**config.mk**
```make
export PLATFORM = asap7
export DESIGN_NAME = fetch_aligner_flat
export DESIGN_NICKNAME = d
export VERILOG_FILES = /design/src/rtl/fetch_aligner_if.sv /design/src/rtl/fetch_aligner.sv /design/src/flat_wrapper.sv
export SDC_FILE = /design/constraint.sdc
export NUM_CORES = 1
export LEC_CHECK = 0
export BUFFER_PORTS_ARGS = -buffer_cell BUFx4_ASAP7_75t_R
export CAP_MARGIN = 20
export CORE_ASPECT_RATIO = 0.5
export CORE_MARGIN = 1
export CORE_UTILIZATION = 58
export CORNER = BC
export CTS_CLUSTER_SIZE = 20
export DETAILED_ROUTE_END_ITERATION = 10
export GPL_TIMING_DRIVEN = 0
export PLACE_DENSITY = 0.83
export SLEW_MARGIN = 20
export SYNTH_ARGS = -nofsm -noshare
export SYNTH_HDL_FRONTEND = slang
export SYNTH_SLANG_ARGS = --single-unit
```
**constraint.sdc**
```tcl
# times in ps, capacitances in fF
create_clock -name clk -period 480 [get_ports clk]
set_clock_uncertainty 5 [all_clocks]
set_input_delay 24 -clock clk [delete_from_list [all_inputs] [get_ports clk]]
set_output_delay 24 -clock clk [all_outputs]
set_load 2 [all_outputs]
```
**src/rtl/fetch_aligner_if.sv**
```systemverilog
// fetch_aligner_if: redirect, instruction-memory and decode handshake signals of the fetch aligner.
interface fetch_aligner_if;
  logic        redirect;
  logic [31:0] redirect_pc;
  logic        mem_req;
  logic [31:0] mem_addr;
  logic        mem_valid;
  logic [31:0] mem_rdata;
  logic        inst_valid;
  logic        inst_ready;
  logic [31:0] inst;
  logic [31:0] inst_pc;
  logic        inst_is_c;
  modport master (
    input  redirect, redirect_pc, mem_valid, mem_rdata, inst_ready,
    output mem_req, mem_addr, inst_valid, inst, inst_pc, inst_is_c
  );
  modport slave (
    output redirect, redirect_pc, mem_valid, mem_rdata, inst_ready,
    input  mem_req, mem_addr, inst_valid, inst, inst_pc, inst_is_c
  );
endinterface

```
**src/rtl/fetch_aligner.sv**
```systemverilog
// fetch_aligner: word fetcher and halfword aligner presenting 16/32-bit instructions to decode.
// Defining FETCH_ALIGNER_PERF_EN adds the stall_cnt decode-starvation counter port.
module fetch_aligner #(
  parameter logic [31:0] RESET_PC = 32'h0000_0000
) (
  input  logic clk,
  input  logic reset,
  fetch_aligner_if.master bus
`ifdef FETCH_ALIGNER_PERF_EN
  ,
  output logic [31:0] stall_cnt
`endif
);
  logic [63:0] hbuf, hbuf_d;
  logic [2:0]  hcnt, hcnt_d, pop, push, keep;
  logic [31:0] fetch_addr, head_pc;
  logic        outstanding, drop, skip_low;
  logic        is_c, valid, req, resp;
  logic [15:0] first_hw;
  assign is_c     = hcnt != 3'd0 && hbuf[1:0] != 2'b11;
  assign valid    = is_c || hcnt >= 3'd2;
  // one request in flight, and only when a whole word still fits
  assign req      = !reset && !bus.redirect && !outstanding && hcnt <= 3'd2;
  assign resp     = bus.mem_valid && !bus.redirect && !drop;
  assign pop      = valid && bus.inst_ready && !bus.redirect ? (is_c ? 3'd1 : 3'd2) : 3'd0;
  assign push     = resp ? (skip_low ? 3'd1 : 3'd2) : 3'd0;
  assign keep     = hcnt - pop;
  assign hcnt_d   = keep + push;
  assign first_hw = skip_low ? bus.mem_rdata[31:16] : bus.mem_rdata[15:0];
  assign bus.mem_req    = req;
  assign bus.mem_addr   = fetch_addr;
  assign bus.inst_valid = valid;
  assign bus.inst_is_c  = is_c;
  assign bus.inst       = is_c ? {16'h0, hbuf[15:0]} : hbuf[31:0];
  assign bus.inst_pc    = head_pc;
  always_comb begin
    hbuf_d = hbuf >> {pop, 4'b0};
    for (int i = 0; i < 4; i++) begin
      if (push != 3'd0 && 3'(i) == keep) hbuf_d[16*i +: 16] = first_hw;
      if (push == 3'd2 && 3'(i) == keep + 3'd1) hbuf_d[16*i +: 16] = bus.mem_rdata[31:16];
    end
  end
  always_ff @(posedge clk or posedge reset) begin
    if (reset) begin
      hbuf        <= 64'd0;
      hcnt        <= 3'd0;
      fetch_addr  <= RESET_PC & ~32'h3;
      head_pc     <= RESET_PC;
      skip_low    <= RESET_PC[1];
      outstanding <= 1'b0;
      drop        <= 1'b0;
    end else if (bus.redirect) begin
      hcnt        <= 3'd0;
      head_pc     <= bus.redirect_pc & ~32'h1;
      fetch_addr  <= bus.redirect_pc & ~32'h3;
      skip_low    <= bus.redirect_pc[1];
      // a request still in flight must be swallowed when it returns
      outstanding <= outstanding && !bus.mem_valid;
      drop        <= outstanding && !bus.mem_valid;
    end else begin
      hbuf        <= hbuf_d;
      hcnt        <= hcnt_d;
      head_pc     <= head_pc + {28'd0, pop, 1'b0};
      fetch_addr  <= fetch_addr + (req ? 32'd4 : 32'd0);
      outstanding <= req || (outstanding && !bus.mem_valid);
      drop        <= drop && !bus.mem_valid;
      if (resp) skip_low <= 1'b0;
    end
  end
`ifdef FETCH_ALIGNER_PERF_EN
  always_ff @(posedge clk or posedge reset) begin
    if (reset) stall_cnt <= 32'd0;
    else if (bus.inst_ready && !valid) stall_cnt <= stall_cnt + 32'd1;
  end
`endif
endmodule

```
**src/flat_wrapper.sv**
```systemverilog
// flat-port wrapper written by rule: the top's interface ports become plain ports
module fetch_aligner_flat 
#(
  parameter logic [31:0] RESET_PC = 32'h0000_0000
)
  (clk, reset, bus_redirect, bus_redirect_pc, bus_mem_valid, bus_mem_rdata, bus_inst_ready, bus_mem_req, bus_mem_addr, bus_inst_valid, bus_inst, bus_inst_pc, bus_inst_is_c);
  fetch_aligner_if bus_i ();
  input  logic clk;
  input  logic reset;
  input wire logic [$bits(bus_i.redirect)-1:0] bus_redirect;
  input wire logic [$bits(bus_i.redirect_pc)-1:0] bus_redirect_pc;
  input wire logic [$bits(bus_i.mem_valid)-1:0] bus_mem_valid;
  input wire logic [$bits(bus_i.mem_rdata)-1:0] bus_mem_rdata;
  input wire logic [$bits(bus_i.inst_ready)-1:0] bus_inst_ready;
  output wire logic [$bits(bus_i.mem_req)-1:0] bus_mem_req;
  output wire logic [$bits(bus_i.mem_addr)-1:0] bus_mem_addr;
  output wire logic [$bits(bus_i.inst_valid)-1:0] bus_inst_valid;
  output wire logic [$bits(bus_i.inst)-1:0] bus_inst;
  output wire logic [$bits(bus_i.inst_pc)-1:0] bus_inst_pc;
  output wire logic [$bits(bus_i.inst_is_c)-1:0] bus_inst_is_c;
  assign bus_i.redirect = bus_redirect;
  assign bus_i.redirect_pc = bus_redirect_pc;
  assign bus_i.mem_valid = bus_mem_valid;
  assign bus_i.mem_rdata = bus_mem_rdata;
  assign bus_i.inst_ready = bus_inst_ready;
  assign bus_mem_req = bus_i.mem_req;
  assign bus_mem_addr = bus_i.mem_addr;
  assign bus_inst_valid = bus_i.inst_valid;
  assign bus_inst = bus_i.inst;
  assign bus_inst_pc = bus_i.inst_pc;
  assign bus_inst_is_c = bus_i.inst_is_c;
  fetch_aligner #(.RESET_PC(RESET_PC)) u_core (.clk(clk), .reset(reset), .bus(bus_i));
endmodule
```
# --- After elaboration in Yosys (flattened, before gate mapping) ---
# Index checks and enable logic that the tools add are counted.
word_totals:
  word_cells: 75
  inputBits: 69
  register_bits: 134
  out_inout_bits: 99
classes:
  reduce_logical: 30
  addsub: 5
  n_shift: 1
  mux: 22
  n_lt_le_gt_ge: 2
  n_eq_ne: 8
ops:
  columns: ["operator", "count"]
  rows:
  - ["16-bit two-way mux", 9]
  - ["32-bit two-way mux", 3]
  - ["64-bit by 7-bit >> shifter with 64-bit output", 1]
  - ["32-bit adder", 1]
  - ["32-bit by 4-bit adder with 32-bit output", 1]
  - ["1-bit logical AND", 18]
  - ["2-bit by 3-bit equality test with 1-bit output, first input constant", 4]
  - ["3-bit two-way mux", 4]
  - ["1-bit by 3-bit equality test with 1-bit output, first input constant", 2]
  - ["3-bit zero test", 2]
  - ["3-bit nonzero test", 2]
  - ["1-bit zero test", 5]
  - ["1-bit two-way mux", 4]
  - ["2-bit two-way mux", 2]
  - ["3-bit by 1-bit adder with 3-bit output, second input constant", 1]
  - ["3-bit adder", 1]
  - ["3-bit by 2-bit equality test with 1-bit output, second input constant", 1]
  - ["3-bit by 2-bit >= comparator with 1-bit output, second input constant", 1]
  - ["3-bit by 2-bit <= comparator with 1-bit output, second input constant", 1]
  - ["3-bit subtractor", 1]
  - ["1-bit logical OR", 2]
  - ["2-bit inequality test, second input constant", 1]
  - ["2-bit nonzero test", 1]

# --- Depth between registers and ports, before layout ---
# Gate-level depths: netlist (run 1).
logic_depth:
  depth_word: 11
  mapped_depth: 16
  ltp_nobuf: 10

# --- Worst setup path after synthesis (run 1) ---
# OpenSTA, ideal clock, no wires.
synth_path:
  path_type: "register -> register"
  start: "register u_core.hcnt[1]"
  end: "register u_core.hbuf[10]"
  synth_period_minus_slack_ps: 406.2
  path_slack_ps: 73.8
  setup_time_ps: 14.9
  t_arrival_ps: 386.3
  path_stages_with_launch: 15
  n_path_buf: 4
  required_time_ps: 460.1
  path_cell_list: "DFFASRHQNx1 > BUFx4f > AND2x4 > OR4x1 > BUFx3 > BUFx2 > INVx1 > FAx1 > AND2x2 > AND5x1 > OA211x2 > NOR2x1 > AND2x2 > BUFx3 > AO221x1"
synth_via:
  elab_chain_cells: 11
  elab_cells_between_ends: 17
  classes_between: "2 x add/sub; 1 x order compare; 1 x shift; 4 x mux; 9 x reduce/logical"
synth_lines:
  columns: ["element", "line_no", "source"]
  rows:
  - ["from (decl)", "fetch_aligner.sv:15", "logic [2:0] hcnt, hcnt_d, pop, push, keep;"]
  - ["from (signal assigned)", "fetch_aligner.sv:62", "hcnt <= hcnt_d;"]
  - ["branches (longest 10 deep; another with 3-bit by 2-bit >= comparator with 1-bit output)", null, null]
  - ["16-bit two-way mux *", "fetch_aligner.sv:40", "if (push == 3'd2 && 3'(i) == keep + 3'd1) hbuf_d[16*i +: 16] = bus.mem_rdata[31:16];"]
  - ["to (signal assigned)", "fetch_aligner.sv:61", "hbuf <= hbuf_d;"]
  - ["to (decl)", "fetch_aligner.sv:14", "logic [63:0] hbuf, hbuf_d;"]
# Mark *: on every way between the ends.
# A chain may end at the register's enable or synchronous reset.

# --- Worst setup path in the final report (run 1) ---
layout_path:
  start: "register u_core.hcnt[1]"
  end: "register u_core.hbuf[2]"
# The elaborated chain is that of the path after synthesis.

==> impl_metrics.env, run 1 <==
export IMPL_crit_fanout=10
export IMPL_vias=11160
export IMPL_drt_iter0_markers=375
export IMPL_period_share=0.977
export IMPL_die_height_um=12.4
export IMPL_postCtsHoldBufs=114
export IMPL_synth_distinct_cells=44
export IMPL_root_buffer="BUFx4"
export IMPL_slew_violations=0
export IMPL_required_ps=524
export IMPL_wl_m2_um=1050
export IMPL_ys_seq_area_frac=0.394
export IMPL_startpoint_type="flop"
export IMPL_cts_max_level=4
export IMPL_clk_latency_ps=64
export IMPL_fin_cells=1446
export IMPL_synth_top_cell_area_share=0.394
export IMPL_die_area_sq_um=284
export IMPL_routed_wl_um=3560
export IMPL_start_util=0.591
export IMPL_hold_path_class="input pin to flop"
export IMPL_worstHoldPathCells=4
export IMPL_crit_path_end_kind="flop"
export IMPL_drv_cap=0
export IMPL_place_inst=1297
export IMPL_wl_per_cell_um=2.46
export IMPL_rsz0062_at_grt="no"
export IMPL_grt_pass1_vias=10224
export IMPL_num_io_pins=168
export IMPL_grt_max_degree=48
export IMPL_post_route_drc_count=0
export IMPL_clock_sinks=131
export IMPL_io_buffers=163
export IMPL_dr_wl_m4_um=595
export IMPL_vdd_drop_max_mv=4.85
export IMPL_holdWs_ps=1.63
export IMPL_drive_above_1_share=0.428
export IMPL_post_route_min_period_ps=469
export IMPL_ys_ff_latch=131
export IMPL_detail_route_vias_per_cell=7.72
export IMPL_crit_arrival_ps=513
export IMPL_die_w_um=22.8
export IMPL_preCtsSetupSlack_ps=19.4
export IMPL_hold_viol_final=0
export IMPL_grt_ovfl_total=0
export IMPL_synthTopCellsByArea="DFFASRHQNx1 39%, AO21x1 6.9%, XNOR2x2 6.4%, INVx1 4.3%, BUFx2 4.0%"
export IMPL_synth_area_sq_um=126
export IMPL_setup_ws_ps=11.2
export IMPL_n_antenna_cell=0
export IMPL_wl_m3_um=1740
export IMPL_yosysTopAreaCell="DFFASRHQNx1"
export IMPL_cts_setup_buffers=0
export IMPL_numCtsBuffers=17
export IMPL_gp_congestion=0.595
export IMPL_totalPowerFinal_uw=1990
export IMPL_async_flop_share=1.00
export IMPL_cts_path_max_buffers=2
export IMPL_grt_usage=0.151
export IMPL_worstMarginPinSlew_ps=112
export IMPL_design_core_area_sq_um=213
export IMPL_fmax_mhz=2130
export IMPL_slew_headroom=0.650
export IMPL_finalSetupViolCount=0
export IMPL_syn_inst=924
export IMPL_fillers=1031
export IMPL_clk_pin_slew_worst_paths_ps=13
export IMPL_status="finished, final reports clean"
export IMPL_grt_pass1_wl_um=5370
export IMPL_ant_nets=0
export IMPL_p_per_area_nw_per_um2=12100
export IMPL_ys_warn_count=1
export IMPL_cts_tree="done"
export IMPL_dr_pass1_iters=6
export IMPL_ctsResizeCount=0
export IMPL_tns_ps=0
export IMPL_dpl_hpwl_um=2450
export IMPL_post_synth_cell_area_avg_sq_um=0.136
export IMPL_ys_flop_type="DFFASRHQNx1"
export IMPL_critPathKind="flop to flop"
export IMPL_worst_r2r_path_depth=14
export IMPL_area_delta_synth_final_pct=31.0
export IMPL_fp_row_count=38
export IMPL_p_leak_uw=0.0891
export IMPL_final_nets=1428
==> where the power goes <==
group | switching [uW] | leakage [uW] | internal, uW | total, uW
Clock | 185 | 0.00476 | 265 | 450
Combinational | 399 | 0.0694 | 489 | 888
Sequential | 127 | 0.0150 | 528 | 654
Total | 710 | 0.0891 | 1280 | 1990
==> sequential cells by signal, summed over array words and instances (netlist names) <==
| signal | flops |
|---|---|
| u_core.hcnt | 3 |
| u_core.drop | 1 |
| u_core.outstanding | 1 |
| u_core.hbuf | 64 |
| u_core.bus.mem_addr | 30 |
| u_core.bus.inst_pc | 31 |
| u_core.skip_low | 1 |
==> critical path, cell delays in order, from the launching register on <==
cell         delay [ps]
DFFASRHQNx1          50
BUFx4f               23
AND2x4               16
OR4x1                26
BUFx3                18
BUFx2                35
INVx1                21
FAx1                 68
AND2x2               28
AND5x1               29
OA211x2              42
NOR2x1               17
AND2x2               25
BUFx3                23
AO221x1              23
==> cell type report <==
| cell class | instances | area (sq um) | area share |
|---|---|---|---|
| Inverter | 124 | 5.47 | 0.0331 |
| Sequential cell | 131 | 49.7 | 0.301 |
| Tap cell | 76 | 2.22 | 0.0134 |
| Timing Repair Buffer | 282 | 25.8 | 0.156 |
| Buffer | 82 | 6.36 | 0.0385 |
| Tie cell | 134 | 5.86 | 0.0355 |
| Multi-Input combinational cell | 585 | 64.5 | 0.391 |
| Clock inverter | 10 | 0.860 | 0.00521 |
| Clock buffer | 22 | 4.36 | 0.0264 |
==> layout by cell type (no fill, tap or decap), types with 27 or more instances in the layout <==
cell,netlist,routed
BUFx2,70,187
BUFx4,0,164
DFFASRHQNx1,131,131
TIEHIx1,1,131
INVx1,123,122
AO21x1,99,99
AND2x2,54,54
XNOR2x2,50,50
AND3x1,43,43
OR3x1,39,39
NOR2x1,37,37
NAND2x1,36,36
OAI22x1,30,30
OR4x1,27,27
AO221x1,27,27
==> stage by stage <==
| stage | area, sq um | utilization |
|---|---|---|
| floorplan | 132 | - |
| global placement | 151 | 0.706 |
| detailed placement | 151 | 0.710 |
| CTS | 165 | 0.773 |
| global route | 165 | 0.774 |
| finish | 165 | 0.774 |
==> cell usage after synthesis (3+ instances only) <==
cell type	count
AO221x1	27
OA211x2	21
AND2x2	54
XNOR2x1	5
AO21x2	3
AO32x1	14
AND3x1	43
XNOR2x2	50
INVx1	123
NAND2x1	36
OR4x1	27
OR3x1	39
BUFx2	70
DFFASRHQNx1	131
OAI22x1	30
AO21x1	99
OAI21x1	21
BUFx6f	3
NOR2x1	37
OA21x2	19
OR2x2	11
AOI211x1	3
OR5x1	5
AO222x2	16
AOI21x1	3
OA22x2	5
BUFx3	8
==> layer usage <==
layer	part of all wire	GRT usage	vias up
M1	-	-	3918
M2	0.30	0.327	5798
M3	0.49	0.319	1251
M4	0.17	0.0498	191
M5	0.048	0.0415	2
M6	0	0	0
M7	0	0	-
==> cell families (layout without fill, tap and decap cells) <==
group	after synthesis	count (layout)	synth area share
fa+ha+maj	2	2	0.00324
flops	131	131	0.394
compound gates	264	264	0.244
buf+inv	206	520	0.0936
other cells	2	134	0.000694
simple gates	263	263	0.193
xor+xnor	56	56	0.0718
==> path summary, 6_finish.rpt <==
| kind | startpoint | to | slack, ps |
|---|---|---|---|
| max | u_core.hcnt[1] | u_core.hbuf[2] | 11 |
| min | bus_mem_rdata[20] | u_core.hbuf[4] | 2 |
| max reg2reg | u_core.hcnt[1] | u_core.hbuf[2] | 11 |
| min reg2reg | u_core.drop | u_core.drop | 34 |
| max in group asynchronous | reset | u_core.hbuf[35] | 385 |
| min in group asynchronous | reset | u_core.bus.mem_addr[31] | 9 |
Power figures use the tool's default switching activity.
==> inputs of run 2 (changes only) <==
--- a/config.mk
+++ b/config.mk
@@ -9,12 +9,12 @@
 export CAP_MARGIN = 20
 export CORE_ASPECT_RATIO = 0.5
 export CORE_MARGIN = 1
-export CORE_UTILIZATION = 58
+export CORE_UTILIZATION = 52
 export CORNER = BC
 export CTS_CLUSTER_SIZE = 20
 export DETAILED_ROUTE_END_ITERATION = 10
 export GPL_TIMING_DRIVEN = 0
-export PLACE_DENSITY = 0.83
+export PLACE_DENSITY = 0.79
 export SLEW_MARGIN = 20
 export SYNTH_ARGS = -nofsm -noshare
 export SYNTH_HDL_FRONTEND = slang
==> constraint.sdc (replaced) <==
# times in ps, capacitances in fF
create_clock -name clk -period 386 [get_ports clk]
set_clock_uncertainty 5 [all_clocks]
set_input_delay 19.3 -clock clk [delete_from_list [all_inputs] [get_ports clk]]
set_output_delay 19.3 -clock clk [all_outputs]
set_load 2 [all_outputs]
==> impl_metrics.env, run 2 (same netlist as run 1, synthesis figures left out) <==
export IMPL_worst_path_max_delay_cell="DFFASRHQNx1"
export IMPL_final_nets=1441
export IMPL_pwr_share_comb=0.416
export IMPL_largest_register_ffs=64
export IMPL_grt_ovfl_total=0
export IMPL_routed_wl_um=3590
export IMPL_power_switching_uw=904
export IMPL_design_core_area_sq_um=237
export IMPL_status="finished, violations left"
export IMPL_p_leak_uw=0.0934
export IMPL_n_antenna_cell=0
export IMPL_drv_cap=0
export IMPL_gp_congestion=0.582
export IMPL_numCtsBuffers=17
export IMPL_num_io_pins=168
export IMPL_root_buffer="BUFx8"
export IMPL_crit_fanout=16
export IMPL_wl_per_cell_um=2.45
export IMPL_final_common_cell="BUFx2"
export IMPL_slew_violations=0
export IMPL_crit_chain="BUFx6f > AND2x4 > OR4x1 > BUFx4f > INVx1 > FAx1 > AND2x2 > AND5x2 > OA211x2 > NOR2x1 > AND2x4 > BUFx4f > AO221x1"
export IMPL_hold_path_class="input pin to async pin"
export IMPL_switching_share=0.335
export IMPL_cts_max_level=4
export IMPL_grt_max_degree=49
export IMPL_ant_nets=0
export IMPL_crit_buf_inv=4
export IMPL_grt_usage=0.139
export IMPL_die_w_um=24.0
export IMPL_drive_above_1_share=0.435
export IMPL_drt_iter0_markers=311
export IMPL_violations="hold timing"
export IMPL_dr_pass1_iters=4
export IMPL_required_ps=423
export IMPL_post_route_drc_count=0
export IMPL_fmax_mhz=2620
export IMPL_crit_path_end_kind="flop"
export IMPL_io_buffers=163
export IMPL_grt_pass1_vias=10333
export IMPL_preCtsSetupSlack_ps=-44.5
export IMPL_period_share=0.989
export IMPL_clock_sinks=131
export IMPL_p_per_area_nw_per_um2=16000
export IMPL_clk_latency_ps=63
export IMPL_die_height_um=13.0
export IMPL_cts_path_max_buffers=2
export IMPL_critPathTopFamily="simple AND/OR/NAND/NOR gates"
export IMPL_final_cell_mix="191 x BUFx2, 163 x BUFx4, 131 x DFFASRHQNx1, 131 x TIEHIx1, 122 x INVx1"
export IMPL_critPathKind="flop to flop"
export IMPL_hold_viol_final=8
export IMPL_crit_path_max_incr_delay_ps=45
export IMPL_regToRegSetupSlack_ps=4
export IMPL_crit_arrival_ps=419
export IMPL_worstMarginPinSlew_ps=71.4
export IMPL_cts_tree="done"
export IMPL_vias=11416
export IMPL_post_route_min_period_ps=382
export IMPL_top_register="u_core.hbuf"
export IMPL_vdd_drop_max_mv=8.53
export IMPL_finalSetupViolCount=0
export IMPL_fp_row_count=40
export IMPL_detail_route_vias_per_cell=7.80
export IMPL_start_util=0.531
export IMPL_p_clk_frac=0.283
export IMPL_grt_pass1_wl_um=5410
export IMPL_startpoint_type="flop"
export IMPL_totalPowerFinal_uw=2700
export IMPL_slew_headroom=0.777
export IMPL_seq_power_share=0.301
export IMPL_internal_power_uw=1790
export IMPL_final_util=0.712
export IMPL_dpl_hpwl_um=2460
export IMPL_die_area_sq_um=312
export IMPL_setup_ws_ps=4.28
export IMPL_area_delta_synth_final_pct=34.1
export IMPL_holdWs_ps=-1.31
export IMPL_clk_pin_slew_worst_paths_ps=10
## run 2: stage by stage
stage | instances | setup TNS (ps) | area, sq um
3_3_place_gp | 1299 | -519 | 151
3_5_place_dp | 1302 | -545 | 152
2_1_floorplan | 1056 | 0 | 132
4_1_cts | 1450 | 0 | 168
6_report | 1463 | 0 | 169
5_1_grt | 1463 | -0.238 | 169
## run 2: area by class of cell
cell class	count	area, sq um
plain buffers	81	6.37
clock buffers	26	6.91
clock inverters	6	0.452
fillers	1161	68.4
inverters	124	5.47
multi-input cells	585	64.7
flip-flops and latches	131	49.7
well taps	80	2.33
tie cells	134	5.86
repair buffers	296	27.2
## run 2: timing repair
action	4_1_cts	5_1_grt
gates resized for setup	2	2
gates cloned	0	0
endpoints found under the setup margin	21	21
hold buffers	110	10
pin swaps	3	4
setup buffers	6	4
endpoints found under the hold margin	153	17
## run 2: per-layer routing
| metal | part of all wire | wire [um] | vias to the layer above | track usage |
|---|---|---|---|---|
| M7 | 0 | 0 | - | 0 |
| M2 | 0.32 | 1160 | 6105 | 0.305 |
| M3 | 0.49 | 1750 | 1164 | 0.291 |
| M4 | 0.14 | 514 | 200 | 0.0429 |
| M5 | 0.045 | 162 | 2 | 0.0412 |
| M1 | - | - | 3945 | - |
| M6 | 0 | 0 | 0 | 0 |
## run 2: worst paths after layout
| check | end | cells after the start | from |
|---|---|---|---|
| setup / recovery | u_core.hbuf[10] | 13 | u_core.hcnt[1] |
| hold / removal | u_core.bus.mem_addr[8] | 4 | reset |
| setup reg to reg | u_core.hbuf[10] | 13 | u_core.hcnt[1] |
| hold reg to reg | u_core.drop | 1 | u_core.drop |
| max in group asynchronous | u_core.bus.mem_addr[30] | 6 | reset |
| min in group clk | u_core.bus.inst_pc[27] | 5 | bus_redirect_pc[27] |
## run 2: worst register-to-register path, stage delays in order, from the launching register on
cell	delay, ps
DFFASRHQNx1	45
BUFx6f	19
AND2x4	16
OR4x1	28
BUFx4f	27
INVx1	18
FAx1	42
AND2x2	24
AND5x2	27
OA211x2	33
NOR2x1	17
AND2x4	22
BUFx4f	20
AO221x1	23
## run 2: power by group through the flow
stage	clock network (uW)	registers, uW	logic, uW
3_3_place_gp	0	824	1040
2_1_floorplan	0	805	766
5_1_grt	788	820	1160
4_1_cts	763	810	1110
6_report	763	812	1120
3_5_place_dp	0	820	1050
==> inputs of run 3 (changes only) <==
--- a/config.mk
+++ b/config.mk
@@ -15,6 +15,7 @@
 export DETAILED_ROUTE_END_ITERATION = 10
 export GPL_TIMING_DRIVEN = 0
 export PLACE_DENSITY = 0.79
+export REMOVE_ABC_BUFFERS = 1
 export SLEW_MARGIN = 20
 export SYNTH_ARGS = -nofsm -noshare
 export SYNTH_HDL_FRONTEND = slang
==> impl_metrics.env, run 3 (same netlist as run 1, synthesis figures left out) <==
export IMPL_grt_pass1_vias=10002
export IMPL_design_core_area_sq_um=237
export IMPL_clock_sinks=131
export IMPL_fin_cells=1382
export IMPL_seq_area_sq_um=49.7
export IMPL_drive_above_1_share=0.406
export IMPL_io_buffers=163
export IMPL_root_buffer="BUFx8"
export IMPL_vias=10856
export IMPL_post_route_min_period_ps=385
export IMPL_slew_violations=0
export IMPL_place_inst=1224
export IMPL_required_ps=433
export IMPL_clk_pin_slew_worst_paths_ps=9
export IMPL_timing_rr_start="u_core.hbuf[1]"
export IMPL_slew_headroom=0.413
export IMPL_dpl_hpwl_um=2090
export IMPL_ant_nets=0
export IMPL_critPathKind="flop to flop"
export IMPL_hold_path_class="input pin to flop"
export IMPL_largest_register_ffs=64
export IMPL_numCtsBuffers=17
export IMPL_drt_iter0_markers=353
export IMPL_grt_pass1_wl_um=5100
export IMPL_drv_cap=0
export IMPL_worstHoldPathCells=5
export IMPL_cts_path_max_buffers=2
export IMPL_dr_wl_m4_um=453
export IMPL_multiInputGateArea_sq_um=65.4
export IMPL_holdWs_ps=1.29
export IMPL_die_w_um=24.0
export IMPL_finalSetupViolCount=0
export IMPL_rsz0062_at_grt="yes"
export IMPL_n_antenna_cell=0
export IMPL_routed_wl_um=3340
export IMPL_crit_fanout=17
export IMPL_detail_route_vias_per_cell=7.86
export IMPL_cts_max_level=4
export IMPL_regToRegSetupSlack_ps=1
export IMPL_worstSetupStartpoint="u_core.hbuf[1]"
export IMPL_final_common_cell="BUFx4"
export IMPL_fmax_mhz=2600
export IMPL_gp_congestion=0.548
export IMPL_placed_area_sq_um=147
export IMPL_p_per_area_nw_per_um2=16000
export IMPL_p_leak_uw=0.0910
export IMPL_cts_tree="done"
export IMPL_grt_ovfl_total=0
export IMPL_grt_usage=0.128
export IMPL_hold_viol_final=0
export IMPL_post_route_drc_count=0
export IMPL_design_area_sq_um=164
export IMPL_die_area_sq_um=312
export IMPL_setup_ws_ps=1.48
export IMPL_clk_latency_ps=59
export IMPL_final_nets=1361
export IMPL_start_util=0.531
export IMPL_worstMarginPinSlew_ps=188
export IMPL_grt_max_degree=64
export IMPL_fp_row_count=40
export IMPL_crit_arrival_ps=431
export IMPL_final_cell_mix="163 x BUFx4, 131 x DFFASRHQNx1, 131 x TIEHIx1"
export IMPL_die_height_um=13.0
export IMPL_final_util=0.692
export IMPL_crit_end="u_core.hbuf[57]"
export IMPL_dr_pass1_iters=4
export IMPL_worst_r2r_path_depth=11
export IMPL_fillers=1162
export IMPL_r2r_end="u_core.hbuf[57]"
export IMPL_crit_path_end_kind="flop"
export IMPL_preCtsSetupSlack_ps=-148
export IMPL_startpoint_type="flop"
export IMPL_period_share=0.996
export IMPL_num_io_pins=168
export IMPL_wl_per_cell_um=2.42
export IMPL_status="finished, final reports clean"
export IMPL_top_register="u_core.hbuf"
export IMPL_vdd_drop_max_mv=7.26
export IMPL_area_delta_synth_final_pct=30.4
export IMPL_wl_m3_um=1690
export IMPL_wl_m2_um=1070
run 3: worst min-delay path by stage:
stage,from,end,slack (ps)
final,bus_mem_rdata[27],u_core.hbuf[43],1
after detailed placement,bus_mem_valid,u_core.outstanding,28
after floorplan,bus_redirect,u_core.bus.inst_pc[15],10
after global placement,bus_mem_valid,u_core.outstanding,28
after CTS,bus_redirect_pc[30],u_core.bus.inst_pc[30],0.02
after global routing,bus_mem_rdata[23],u_core.hbuf[23],0.003
run 3: critical path, stage by stage, from the launching register on:
cell         delay [ps]
DFFASRHQNx1          47
OR2x2                26
OR4x2                38
BUFx16f              20
INVx1                12
FAx1                 25
INVx1                12
OA211x2              24
OA211x2              40
AND3x4               37
NOR3x2               36
AO222x2              42
run 3: power breakdown:
| group | switching (uW) | total (uW) | leakage [uW] | internal (uW) |
|---|---|---|---|---|
| sequential | 161 | 818 | 0.0150 | 658 |
| clock | 236 | 760 | 0.00713 | 524 |
| combinational | 475 | 1050 | 0.0689 | 572 |
run 3: area by class of cell:
| class | count | share of cell area |
|---|---|---|
| sequential | 131 | 0.302 |
| timing repair buffer | 295 | 0.172 |
| clock buffer | 30 | 0.0444 |
| inverter | 124 | 0.0337 |
| tie | 134 | 0.0357 |
| multi-input combinational | 587 | 0.398 |
| clock inverter | 1 | 0.000532 |
| tap | 80 | 0.0142 |
run 3: metrics by stage:
stage	setup TNS [ps]	power [uW]
floorplan	-11307	1510
global placement	-17704	1810
detailed placement	-10051	1810
CTS	0	2610
global route	-54.0	2690
finish	0	2630
run 3: layer usage:
| metal | up-vias | share of wire | global-route usage |
|---|---|---|---|
| M1 | 3788 | - | - |
| M2 | 5840 | 0.32 | 0.283 |
| M3 | 1060 | 0.51 | 0.276 |
| M4 | 168 | 0.14 | 0.0290 |
| M5 | 0 | 0.040 | 0.0360 |
| M6 | 0 | 0 | 0 |
| M7 | - | 0 | 0 |
run 3: timing repair:
action,in CTS,in global routing
gates cloned,0,2
setup buffers,7,5
gates resized for setup,11,4
hold buffers,110,3
pin swaps,2,5
hold endpoints to repair,154,3
setup endpoints to repair,83,59
